### config.mk
export PLATFORM = asap7
export DESIGN_NAME = clb_param
export DESIGN_NICKNAME = d
export VERILOG_FILES = /design/src/rtl/clb_param.sv
export SDC_FILE = /design/constraint.sdc
export NUM_CORES = 1
export LEC_CHECK = 0
export BUFFER_PORTS_ARGS = -buffer_cell BUFx2_ASAP7_75t_R
export CAP_MARGIN = 25
export CORE_MARGIN = 0.75
export CORE_UTILIZATION = 45
export CORNER = TC
export DETAILED_ROUTE_END_ITERATION = 8
export GPL_ROUTABILITY_DRIVEN = 0
export PLACE_DENSITY_LB_ADDON = 0.2
export SLEW_MARGIN = 20
export SYNTH_ARGS = -nofsm -noshare
export SYNTH_HDL_FRONTEND = slang
export SYNTH_SLANG_ARGS = --single-unit
### constraint.sdc
# times in ps, capacitances in fF
create_clock -name clk_i -period 740 [get_ports clk_i]
set_clock_uncertainty 15 [all_clocks]
set_input_delay 148 -clock clk_i [delete_from_list [all_inputs] [get_ports clk_i]]
set_output_delay 148 -clock clk_i [all_outputs]
set_load 10 [all_outputs]
### src/rtl/clb_param.sv
// Parametrised configurable logic block: NUM_LE K-input LUT elements, channel routing and a
// daisy-chainable shadow configuration chain with atomic commit. Optional carry chain: CLB_CARRY_EN.
module clb_param #(
  parameter int LUT_K   = 4,
  parameter int NUM_LE  = 2,
  parameter int CHAN_W  = 2,
  parameter int LOCAL_W = 2
) (
  input  logic               clk_i,
  input  logic               rst_ni,
  input  logic [CHAN_W-1:0]  from_north,
  input  logic [CHAN_W-1:0]  from_south,
  input  logic [CHAN_W-1:0]  from_east,
  input  logic [CHAN_W-1:0]  from_west,
  input  logic [LOCAL_W-1:0] local_inputs,
  input  logic               ce_i,
  input  logic               cfg_en_i,
  input  logic               cfg_din_i,
  input  logic               cfg_commit_i,
`ifdef CLB_CARRY_EN
  input  logic               carry_i,
  output logic               carry_o,
`endif
  output logic               cfg_dout_o,
  output logic               cfg_valid_o,
  output logic [CHAN_W-1:0]  to_north,
  output logic [CHAN_W-1:0]  to_south,
  output logic [CHAN_W-1:0]  to_east,
  output logic [CHAN_W-1:0]  to_west,
  output logic [NUM_LE-1:0]  local_output
);

  localparam int NUM_SRC  = 4*CHAN_W + LOCAL_W + NUM_LE;
  localparam int SEL_W    = $clog2(NUM_SRC);
  localparam int ROUTE_W  = $clog2(NUM_LE + 1);
  localparam int LUT_N    = 2**LUT_K;
`ifdef CLB_CARRY_EN
  localparam int CARRY_B  = 1;
`else
  localparam int CARRY_B  = 0;
`endif
  localparam int LE_BITS  = LUT_K*SEL_W + LUT_N + 1 + CARRY_B;
  localparam int NUM_TRK  = 4*CHAN_W;
  localparam int CFG_BITS = NUM_LE*LE_BITS + NUM_TRK*ROUTE_W;
  localparam int CNT_W    = $clog2(CFG_BITS + 1);
  localparam int SRC_PAD  = 2**SEL_W;
  localparam int Y_PAD    = 2**ROUTE_W;

  logic [CFG_BITS-1:0] shadow_q, shadow_d;
  logic [CFG_BITS-1:0] active_q, active_d;
  logic [CNT_W-1:0]    cnt_q, cnt_d;
  logic [NUM_LE-1:0]   ff_q, ff_d;

  logic                cfg_valid_s;
  logic                commit_s;
  logic [NUM_SRC-1:0]  src_s;
  logic [SRC_PAD-1:0]  src_pad_s;
  logic [NUM_LE-1:0]   d_s;
  logic [NUM_LE-1:0]   y_s;
  logic [Y_PAD-1:0]    y_pad_s;
  logic [NUM_TRK-1:0]  trk_s;
  logic [NUM_LE:0]     cin_s;

  assign cfg_valid_s = (cnt_q == CNT_W'(CFG_BITS));
  assign commit_s    = cfg_commit_i & cfg_valid_s & ~cfg_en_i;

  // Feedback only from registered LE outputs; padding makes out-of-range selects read 0.
  assign src_s     = {ff_q, local_inputs, from_west, from_east, from_south, from_north};
  assign src_pad_s = SRC_PAD'(src_s);

`ifdef CLB_CARRY_EN
  assign cin_s[0] = carry_i;
  assign carry_o  = cin_s[NUM_LE];
`else
  assign cin_s    = '0;
`endif

  for (genvar j = 0; j < NUM_LE; j++) begin : g_le
    logic [LE_BITS-1:0] cfg_s;
    logic [LUT_K-1:0]   in_s;
    logic [LUT_N-1:0]   init_s;
    logic               lut_s;
    logic               use_ff_s;

    assign cfg_s    = active_q[j*LE_BITS +: LE_BITS];
    assign init_s   = cfg_s[LUT_K*SEL_W +: LUT_N];
    assign use_ff_s = cfg_s[LUT_K*SEL_W + LUT_N];

    for (genvar k = 0; k < LUT_K; k++) begin : g_in
      assign in_s[k] = src_pad_s[cfg_s[k*SEL_W +: SEL_W]];
    end

    assign lut_s = init_s[in_s];

`ifdef CLB_CARRY_EN
    logic carry_mode_s;
    assign carry_mode_s = cfg_s[LE_BITS-1];
    assign d_s[j]       = lut_s ^ (carry_mode_s & cin_s[j]);
    assign cin_s[j+1]   = carry_mode_s ? ((in_s[0] & in_s[1]) | (cin_s[j] & (in_s[0] ^ in_s[1])))
                                       : cin_s[j];
`else
    assign d_s[j] = lut_s;
`endif

    assign y_s[j] = use_ff_s ? ff_q[j] : d_s[j];
  end

  // Route code 0 and codes above NUM_LE land on the zero entries of the padded vector.
  assign y_pad_s = Y_PAD'({y_s, 1'b0});

  for (genvar t = 0; t < NUM_TRK; t++) begin : g_route
    logic [ROUTE_W-1:0] route_s;
    assign route_s  = active_q[NUM_LE*LE_BITS + t*ROUTE_W +: ROUTE_W];
    assign trk_s[t] = y_pad_s[route_s];
  end

  assign to_north     = trk_s[0*CHAN_W +: CHAN_W];
  assign to_south     = trk_s[1*CHAN_W +: CHAN_W];
  assign to_east      = trk_s[2*CHAN_W +: CHAN_W];
  assign to_west      = trk_s[3*CHAN_W +: CHAN_W];
  assign local_output = y_s;
  assign cfg_dout_o   = shadow_q[CFG_BITS-1];
  assign cfg_valid_o  = cfg_valid_s;

  // Next state: shifting freezes the LE registers; a commit clears them and swaps in the shadow.
  always_comb begin
    shadow_d = shadow_q;
    active_d = active_q;
    cnt_d    = cnt_q;
    ff_d     = ff_q;
    if (cfg_en_i) begin
      shadow_d = {shadow_q[CFG_BITS-2:0], cfg_din_i};
      if (!cfg_valid_s) begin
        cnt_d = cnt_q + CNT_W'(1);
      end else begin
        cnt_d = cnt_q;
      end
    end else if (commit_s) begin
      active_d = shadow_q;
      ff_d     = '0;
      cnt_d    = '0;
    end else if (ce_i) begin
      ff_d = d_s;
    end else begin
      ff_d = ff_q;
    end
  end

  // State registers.
  always_ff @(posedge clk_i or negedge rst_ni) begin
    if (!rst_ni) begin
      shadow_q <= '0;
      active_q <= '0;
      cnt_q    <= '0;
      ff_q     <= '0;
    end else begin
      shadow_q <= shadow_d;
      active_q <= active_d;
      cnt_q    <= cnt_d;
      ff_q     <= ff_d;
    end
  end

endmodule

After elaboration in Yosys (flattened, before gate mapping)
Cells that the tools add are included.
- $add $sub $neg: 1
- order comparisons: 18
- equal/unequal tests: 2
- muxes and demuxes: 43
- bitwise gates (word level): 3
- reduce and logical (&&, ||, !) cells: 5
- operators with widths (cell ; count):
    $lt 4x5->1 const B ; 10
    $bmux 1 s4 ; 10
    $lt 2x3->1 const B ; 8
    $mux 7 ; 3
    $mux 1 ; 20
    $bmux 1 s2 ; 8
    $add 7x1->7 const B ; 1
    $eq 7x7->1 const B ; 1
    $reduce_and 2->1 ; 3
    $mux 2 ; 2
    $reduce_bool 2->1 ; 2
    $and 1x1->1 ; 2
    $ne 2x2->1 const B ; 1
    $not 1->1 ; 1
- register bits: 173
- output and inout port bits: 12
- logic and storage cells: 76

Logic depth before layout (Yosys ltp)
Gate-level depths: netlist of the first run.
- word-level depth: 7
- depth in mapped cells: 11

Least setup slack after synthesis of the first run
No wires, ideal clock.
- kind: input -> output
- start point: input port from_north[0]
- end point: output port to_east[0]
- arrival time: 484.0 ps
- data required time: 577.0 ps
- slack: 93.0 ps
- cell stages on the path: 11
- path buffers: 3
- cell sequence: BUFx6f > NAND2x1 > OA211x2 > OA211x2 > AO221x1 > BUFx6f > OR2x2 > OR5x1 > OA211x2 > BUFx6f > AO32x2
- longest elaborated chain between the ends: 7
- ends and longest elaborated chain (element ; line ; RTL):
    start, declared ; 11 ; input logic [CHAN_W-1:0] from_north,
    $bmux 1 s4 ; 90 ; assign in_s[k] = src_pad_s[cfg_s[k*SEL_W +: SEL_W]];
    $mux 1 (implied by the code) ; 90 ;
    $bmux 1 s4 * ; 93 ; assign lut_s = init_s[in_s];
    $mux 1 (implied by the code) * ; 93 ;
    $mux 1 * ; 105 ; assign y_s[j] = use_ff_s ? ff_q[j] : d_s[j];
    named net local_output[0] ; 30 ; output logic [NUM_LE-1:0] local_output
    $bmux 1 s2 * ; 114 ; assign trk_s[t] = y_pad_s[route_s];
    $mux 1 (implied by the code) * ; 114 ;
    end, declared ; 28 ; output logic [CHAN_W-1:0] to_east,
Mark *: on every way through the listed nets, which the timed path passes. The rest lies on a longest branch. The select of a mux whose other input is x is not followed.

Worst setup path in the final report of the first run
- start point: input port from_west[0]
- end point: output port to_north[0]
- longest elaborated chain between the ends: 7
- ends and longest elaborated chain (element ; line ; RTL):
    start, declared ; 14 ; input logic [CHAN_W-1:0] from_west,
    $bmux 1 s4 ; 90 ;
    $mux 1 (implied by the code) ; 90 ;
    $bmux 1 s4 ; 93 ;
    $mux 1 (implied by the code) ; 93 ;
    $mux 1 ; 105 ;
    $bmux 1 s2 * ; 114 ;
    $mux 1 (implied by the code) * ; 114 ;
    end, declared ; 26 ; output logic [CHAN_W-1:0] to_north,
Mark *: on every way between the ends. The rest lies on a longest branch, timed or not. The select of a mux whose other input is x is not followed.

==> flow_summary.ini, run 1 <==
[timing]
fin_tns_setup_ps = 0
hold_viol_final = 0
timing.fmax_mhz = 1410
final_min_period_over_clock_period_pct = 96.2
timing_worst_slew_pin_value_ps = 245
report.final.setup_viol = 0
grt_setup_unrepaired = no
final.min_clock_period_ps = 712
timing.slew.headroom_pct = 23.3
final_max_slew_viol_count = 0

[critical_path]
ff2ff_setup_slack_ps = 330
worstSetupEndpoint = to_north[0]
crit_path_max_incr_delay_ps = 66
worst-path-max-fanout = 12
terminus_of_the_critical_flop_to_flop_path = ff_q[1]
critical_path.reg2reg.startpoint = active_q[33]
path_common_cell = BUFx2
ff2ff_path_depth = 8
critPathRequiredTime_ps = 577
critical_path_class = in2out
endpoint_kind = output pin
critical_path_buf_inv_count = 2
worst_setup_path_start = from_west[0]
worst_ep_arrival_time_ps = 549
worstPathCellList = BUFx2 > AND2x2 > AO21x1 > AO221x1 > NAND3x1 > AOI211x1 > OA33x2 > AO31x2 > AO32x2 > BUFx2
critPathLaunchType = primary input
cp_top_family = compound AO/OA/AOI/OAI gates
critical_path_cell_count = 10
slowest_stage = NAND3x1

[clocking]
clk_path_buf_depth = 2
clock_sinks = 173
clock_pin_slew_on_the_worst_setup_and_hold_paths_ps = 19
root_buffer = BUFx4
cts_hold_repair.buffers = 0
tritoncts = done
clk-insertion-delay-late_ps = 89
post_cts.repair.setup_buffers = 0
cts_resized = 0
numCtsBuffers = 17
cts_htree_levels = 4

[floorplanning]
starting_utilization_of_the_core_area_pct = 45.8
io_pins = 28
fp.coreArea_um2 = 294
die_wd_um = 18.8
fp.dieH_um = 18.8
fp-row-count = 63
fp.dieArea_um2 = 354

[global_route]
grt_pass1_vias = 7604
globalRoute.totalOverflow = 0
grt_pass1_wl_mm = 3.83
grt_util_all_layers_pct = 8.55
largest_net_degree_at_the_start_of_global_routing = 149

[detailed_routing]
dr_total_vias = 8597
detail-route-antenna-nets = 0
postRouteWirelength_mm = 2.37
drt-vias-per-instance = 7.13
drt-initial-drc-count = 296
m3_routed_length_mm = 1.18
drtPass1Iterations = 4
sum_of_m4_wire_segment_lengths_after_detailed_routing_um = 164
post-route-drc-count = 0
routed_wire_length_per_instance_um = 1.97
wl_m2_mm = 1.00

[pwr]
powerDensity_mw_per_mm2 = 3990
ir_drop_uv = 1730
power.share.clock_pct = 40.3
seq_power_share_pct = 43.8
net-switching-power_w = 0.000194
power.static_leakage_nw = 117
combinationalPowerShare_pct = 15.9
internal-power_w = 0.000405
switching_share_pct = 32.4
p_total_w = 0.000599

[place]
port_buffers = 27
dp_hpwl_mm = 1.53

[synthesis]
synth_top_cells_by_area = DFFASRHQNx1, AOI21x1, NAND2x1
synth_seq_cells = 173
number_of_instances_in_the_synthesized_netlist = 899
seq_area_frac_synth_pct = 48.7
synth_top_cell_area_share_pct = 48.7
ys_dominant_reg_cell = DFFASRHQNx1
postSynthAreaPerCell_um2 = 0.150
synthMostInstantiatedCell = DFFASRHQNx1
netlist_area_pre_place_um2 = 135
synth.cells.most_frequent = DFFASRHQNx1, NAND2x1, AND2x2
synth.largest_area_cell = DFFASRHQNx1
synthesis.yosys.warnings = 1
count_of_different_cell_masters_after_synthesis = 35
asyncSetResetFlopFracSynth_pct = 100

[min_path]
hold_path_class = reg2reg
worstHoldStart = active_q[64]
count_of_cells_along_the_worst_hold_path = 1

[final_layout]
finish.net_count = 1082
final_layout_size_suffix_gt1_share_pct = 30.6
syn2layout_area_growth_pct = 11.4
antenna_cells_inserted = 0

[outcome]
outcome = complete, no violations

[job]
max_cap_violations = 0
## how the worst min path moves through the flow
stage / endpoint / slack [ps]
after floorplan: active_q[58] / 40
after global placement: active_q[64] / 42
after detailed placement: active_q[64] / 43
after CTS: active_q[64] / 43
after global routing: active_q[64] / 46
final: active_q[64] / 43
## worst register-to-register path: stages (launching register included)
cell and delay (ps):
DFFASRHQNx1 84, AND2x2 35, AO21x1 21, AO221x1 45, NAND3x1 67, OA21x2 40
AO221x1 35, AND2x2 24, AO33x2 28
## cell families after synthesis
family	Yosys count	synth area share [%]
AND/OR/NAND/NOR	311	20.7
AO/OA/AOI/OAI	274	24.1
buffers and inverters	138	6.25
XOR/XNOR	2	0.238
flip-flops	173	48.7
other	1	0.0325
## power by group through the flow
| stage | Sequential (W) | Clock [W] | Combinational (W) |
|---|---|---|---|
| after floorplan | 0.000262 | 0 | 0.0000857 |
| after global placement | 0.000268 | 0 | 0.0000941 |
| after detailed placement | 0.000268 | 0 | 0.0000948 |
| after CTS | 0.000263 | 0.000244 | 0.0000950 |
| after global routing | 0.000264 | 0.000253 | 0.000100 |
| final | 0.000262 | 0.000241 | 0.0000949 |
## sequential cells by signal, indices dropped and copies added (netlist names)
register,count
ff_q,2
active_q,82
cnt_q,7
shadow_q,82
## layer usage
| layer | GRT usage (%) | vias up | part of all wire, % |
|---|---|---|---|
| M4 | 1.98 | 24 | 6.9 |
| M6 | 0 | 0 | 0 |
| M5 | 1.66 | 0 | 1.2 |
| M7 | 0 | - | 0 |
| M3 | 16.7 | 341 | 50 |
| M1 | - | 3210 | - |
| M2 | 21.8 | 5022 | 42 |
## per-stage QoR
step	instance area (µm²)	util, %	std cells	hold WS [ps]	setup slack [ps]
after detailed placement	144	48.9	1171	43.2	31.7
after global routing	150	51.1	1205	45.9	11.0
after floorplan	142	-	1071	40.1	93.0
final	150	51.1	1205	43.2	28.3
after global placement	144	48.9	1171	42.4	39.9
after CTS	149	50.8	1203	42.6	28.4
## placed cells by master, fill, tap and decap left out, types with 9 or more instances in the layout
cell type    instances
AND2x2             106
AND3x1              24
AND4x1              12
AO21x1              12
AO31x2               9
AOI21x1             95
BUFx10              20
BUFx2               26
DFFASRHQNx1        173
INVx1               79
NAND2x1            126
OA211x2             42
OA21x2              82
OR4x1               15
TIEHIx1            173
## area by class of cell
class	instances	area [µm²]
sequential	173	65.6
fill	1549	144
clock buffer	21	4.16
inverter	81	3.59
clock inverter	11	1.36
multi-input combinational	587	60.7
timing repair buffer	33	3.47
tie	173	7.57
tap	126	3.67
Note: power is estimated with default switching activity, not from simulation.
==> inputs of run 2 (changes only) <==
CAP_MARGIN = 10   (was 25)
RECOVER_POWER = 25   (was not set)
==> run 2 against run 1 <==
  * Die area unchanged
  * Largest cell class unchanged
  * Clock power about the same
  * Utilization about the same
  * The run now ends with capacitance limit, slew limit unresolved
  * Register-to-register slack about the same
  * Total power about the same
  * Global-route usage unchanged
==> flow_summary.ini, run 2 (synthesis results as in run 1) <==
[pwr]
powerDensity_mw_per_mm2 = 3990
ir_drop_uv = 1730
power.static_leakage_nw = 117

[timing]
hold_viol_final = 0
final_max_slew_viol_count = 114
fin_tns_setup_ps = 0
grt_setup_unrepaired = no
final.min_clock_period_ps = 712
timing_worst_slew_pin_value_ps = 527
timing.fmax_mhz = 1410
final_min_period_over_clock_period_pct = 96.2
timing.slew.headroom_pct = -64.7
report.final.setup_viol = 0
worst_slack_ps = 28.3

[detailed_routing]
postRouteWirelength_mm = 2.37
drtPass1Iterations = 4
routed_wire_length_per_instance_um = 1.97
detail-route-antenna-nets = 0
dr_total_vias = 8597
drt-vias-per-instance = 7.13
drt-initial-drc-count = 300
post-route-drc-count = 0

[global_route]
grt_pass1_vias = 7604
grt_util_all_layers_pct = 8.55
grt_pass1_wl_mm = 3.83
globalRoute.totalOverflow = 0
largest_net_degree_at_the_start_of_global_routing = 149

[final_layout]
finish.net_count = 1082
final_layout_size_suffix_gt1_share_pct = 30.6
layout_common_cells = DFFASRHQNx1, TIEHIx1, NAND2x1
stdcell_count = 1205
final.fill_count = 1548
antenna_cells_inserted = 0
reg_top3 = active_q (82), shadow_q (82), cnt_q (7)
syn2layout_area_growth_pct = 11.3

[clocking]
root_buffer = BUFx4
clock_sinks = 173
cts_htree_levels = 4
cts_hold_repair.buffers = 0
tritoncts = done
post_cts.repair.setup_buffers = 0
clk_path_buf_depth = 2
clock_pin_slew_on_the_worst_setup_and_hold_paths_ps = 19
clk-insertion-delay-late_ps = 89
cts_resized = 0
numCtsBuffers = 17

[outcome]
violations = capacitance limit, slew limit
outcome = complete, but fails checks

[place]
dp_hpwl_mm = 1.53
port_buffers = 27
preCtsSetupSlack_ps = 31.7
placed_cell_count = 1171

[critical_path]
worst-path-max-fanout = 12
critPathRequiredTime_ps = 577
critical_path_class = in2out
worst_ep_arrival_time_ps = 549
critPathLaunchType = primary input
endpoint_kind = output pin

[floorplanning]
io_pins = 28
starting_utilization_of_the_core_area_pct = 45.8
fp.dieH_um = 18.8
fp.coreArea_um2 = 294
fp-row-count = 63
fp.dieArea_um2 = 354
die_wd_um = 18.8

[job]
max_cap_violations = 1

[min_path]
hold_path_class = reg2reg
==> run 2: changes by cell type in the layout (fill, tap and decap cells not counted) <==
cell	before	now
BUFx2	26	28
BUFx5	1	0
BUFx6f	2	1
==> run 2: final cells by class <==
class	count	area, µm²	share of cell area [%]
tap	126	3.67	2.45
sequential	173	65.6	43.7
clock inverter	11	1.36	0.904
inverter	81	3.59	2.39
tie	173	7.57	5.05
timing repair buffer	33	3.35	2.24
multi-input combinational	587	60.7	40.5
clock buffer	21	4.16	2.77
==> run 2: power breakdown <==
part	switching [W]	total, W	internal [W]
logic	0.0000541	0.0000946	0.0000405
registers	0.0000236	0.000263	0.000239
clock network	0.000116	0.000241	0.000125
==> run 2: final timing paths <==
path,from,end,slack (ps),depth (start not counted)
max,from_west[0],to_north[0],28,10
min reg2reg,active_q[64],active_q[64],43,1
min in group asynchronous,rst_ni,shadow_q[55],94,1
max reg2reg,active_q[33],ff_q[1],330,8
max in group asynchronous,rst_ni,shadow_q[72],292,2
min,active_q[64],active_q[64],43,1
==> run 2: through the flow <==
step	hold slack [ps]	utilization, %	instance area [µm²]	power (W)
finish	43.2	51.0	150	0.000599
global route	45.9	51.0	150	0.000617
detailed placement	43.2	48.9	144	0.000363
CTS	42.6	50.8	149	0.000602
global placement	42.4	48.9	144	0.000362
floorplan	40.1	-	142	0.000348
==> run 2: metal layers <==
metal / vias up / wire length (µm) / global-route usage (%)
M1: 3210 / - / -
M2: 5022 / 1000 / 21.8
M3: 341 / 1180 / 16.7
M4: 24 / 164 / 1.98
M5: 0 / 29 / 1.66
M6: 0 / 0 / 0
M7: - / 0 / 0
==> run 2: critical path, cell delays in order <==
cell,delay [ps]
BUFx2,29
AND2x2,28
AO21x1,21
AO221x1,45
NAND3x1,66
AOI211x1,39
OA33x2,50
AO31x2,33
AO32x2,44
BUFx2,36
==> inputs of run 3 (changes only) <==
CORE_UTILIZATION = 60   (was 45)
==> run 3 against run 2 <==
  * The run ends with slew limit unresolved
  * Utilization up 15 points
  * Setup slack worse by 0.61 ps
  * Clock-buffer cell count up 1
  * Critical path type unchanged
  * Largest power group unchanged
==> flow_summary.ini, run 3 (synthesis results as in run 1) <==
[outcome]
outcome = complete, but fails checks
violations = slew limit

[final_layout]
syn2layout_area_growth_pct = 9.64
design_area_um2 = 148
layout_common_cells = DFFASRHQNx1, TIEHIx1, NAND2x1
final_layout_size_suffix_gt1_share_pct = 30.2
finish.net_count = 1080
reg_top3 = active_q (82), shadow_q (82), cnt_q (7)
antenna_cells_inserted = 0

[global_route]
globalRoute.totalOverflow = 0
grt_util_all_layers_pct = 10.8
largest_net_degree_at_the_start_of_global_routing = 149
grt_pass1_wl_mm = 3.78
grt_pass1_vias = 7761

[timing]
fin_hold_ws_ps = 44.6
hold_viol_final = 0
timing.slew.headroom_pct = -31.5
final_max_slew_viol_count = 220
timing.fmax_mhz = 1400
final.min_clock_period_ps = 712
final_min_period_over_clock_period_pct = 96.3
grt_setup_unrepaired = no
report.final.setup_viol = 0
timing_worst_slew_pin_value_ps = 421
fin_tns_setup_ps = 0

[detailed_routing]
drtPass1Iterations = 4
postRouteWirelength_mm = 2.28
drt-vias-per-instance = 7.30
routed_wire_length_per_instance_um = 1.92
sum_of_m4_wire_segment_lengths_after_detailed_routing_um = 192
post-route-drc-count = 0
drt-initial-drc-count = 292
detail-route-antenna-nets = 0
m3_routed_length_mm = 1.16
dr_total_vias = 8649
wl_m2_um = 886

[clocking]
post_cts.repair.setup_buffers = 0
root_buffer = BUFx4
clock_pin_slew_on_the_worst_setup_and_hold_paths_ps = 17
clk-insertion-delay-late_ps = 88
clock_sinks = 173
cts_htree_levels = 4
cts_resized = 0
tritoncts = done
numCtsBuffers = 17
cts_hold_repair.buffers = 0
clk_path_buf_depth = 2

[critical_path]
critPathRequiredTime_ps = 577
worst_ep_arrival_time_ps = 549
critPathLaunchType = primary input
worst-path-max-fanout = 12
ff2ff_setup_slack_ps = 331
critical_path.reg2reg.startpoint = active_q[33]
endpoint_kind = output pin
worstSetupEndpoint = to_east[0]
critical_path_class = in2out
terminus_of_the_critical_flop_to_flop_path = ff_q[1]
ff2ff_path_depth = 8
worst_setup_path_start = from_west[0]

[place]
dp_hpwl_mm = 1.53
placement.cell_area_um2 = 143
port_buffers = 27

[min_path]
count_of_cells_along_the_worst_hold_path = 1
hold_path_class = reg2reg

[floorplanning]
starting_utilization_of_the_core_area_pct = 60.7
fp.dieH_um = 16.5
io_pins = 28
fp.dieArea_um2 = 272
fp-row-count = 55
die_wd_um = 16.5
fp.coreArea_um2 = 222

[job]
max_cap_violations = 0

[pwr]
ir_drop_uv = 1580
power.static_leakage_nw = 113
powerDensity_mw_per_mm2 = 3900
run 3: final cells by class:
class,count,area [µm²]
Timing Repair Buffer,31,2.42
Tie cell,173,7.57
Tap cell,110,3.21
Inverter,81,3.56
Sequential cell,173,65.6
Multi-Input combinational cell,587,60.7
Clock buffer,22,3.97
Fill cell,1174,74.4
Clock inverter,8,0.744
run 3: how the worst min path moves through the flow:
stage | startpoint | end | slack [ps]
final | active_q[60] | active_q[60] | 45
after CTS | active_q[60] | active_q[60] | 44
after detailed placement | active_q[60] | active_q[60] | 45
after global routing | active_q[64] | active_q[64] | 46
after global placement | active_q[60] | active_q[60] | 44
after floorplan | active_q[58] | active_q[58] | 40
run 3: routing by layer:
layer	vias to the layer above	track usage (%)	part of all wire, %
M1	3204	-	-
M2	4959	27.5	39
M3	447	21.5	51
M4	39	2.02	8.4
M5	0	2.39	1.6
M6	0	0	0
M7	-	0	0
run 3: where the power goes:
group	total, W	internal (W)	switching (W)
clock network	0.000219	0.000114	0.000105
registers	0.000263	0.000239	0.0000234
logic	0.0000946	0.0000404	0.0000542
total	0.000576	0.000394	0.000182
run 3: worst max-delay path, cell delays in order:
cell      delay (ps)
BUFx2             30
AND2x2            30
AO21x1            21
AO221x1           44
NAND3x1           66
AOI211x1          38
OA33x2            50
AO31x2            33
AO32x2            43
BUFx2             36
run 3: stage by stage:
step	worst slack [ps]	util, %	power [W]	cells
finish	27.6	66.5	0.000576	1185
global route	17.8	66.5	0.000594	1185
CTS	35.7	66.6	0.000577	1185
detailed placement	37.5	64.5	0.000362	1155
global placement	43.1	64.5	0.000361	1155
floorplan	93.0	-	0.000348	1071
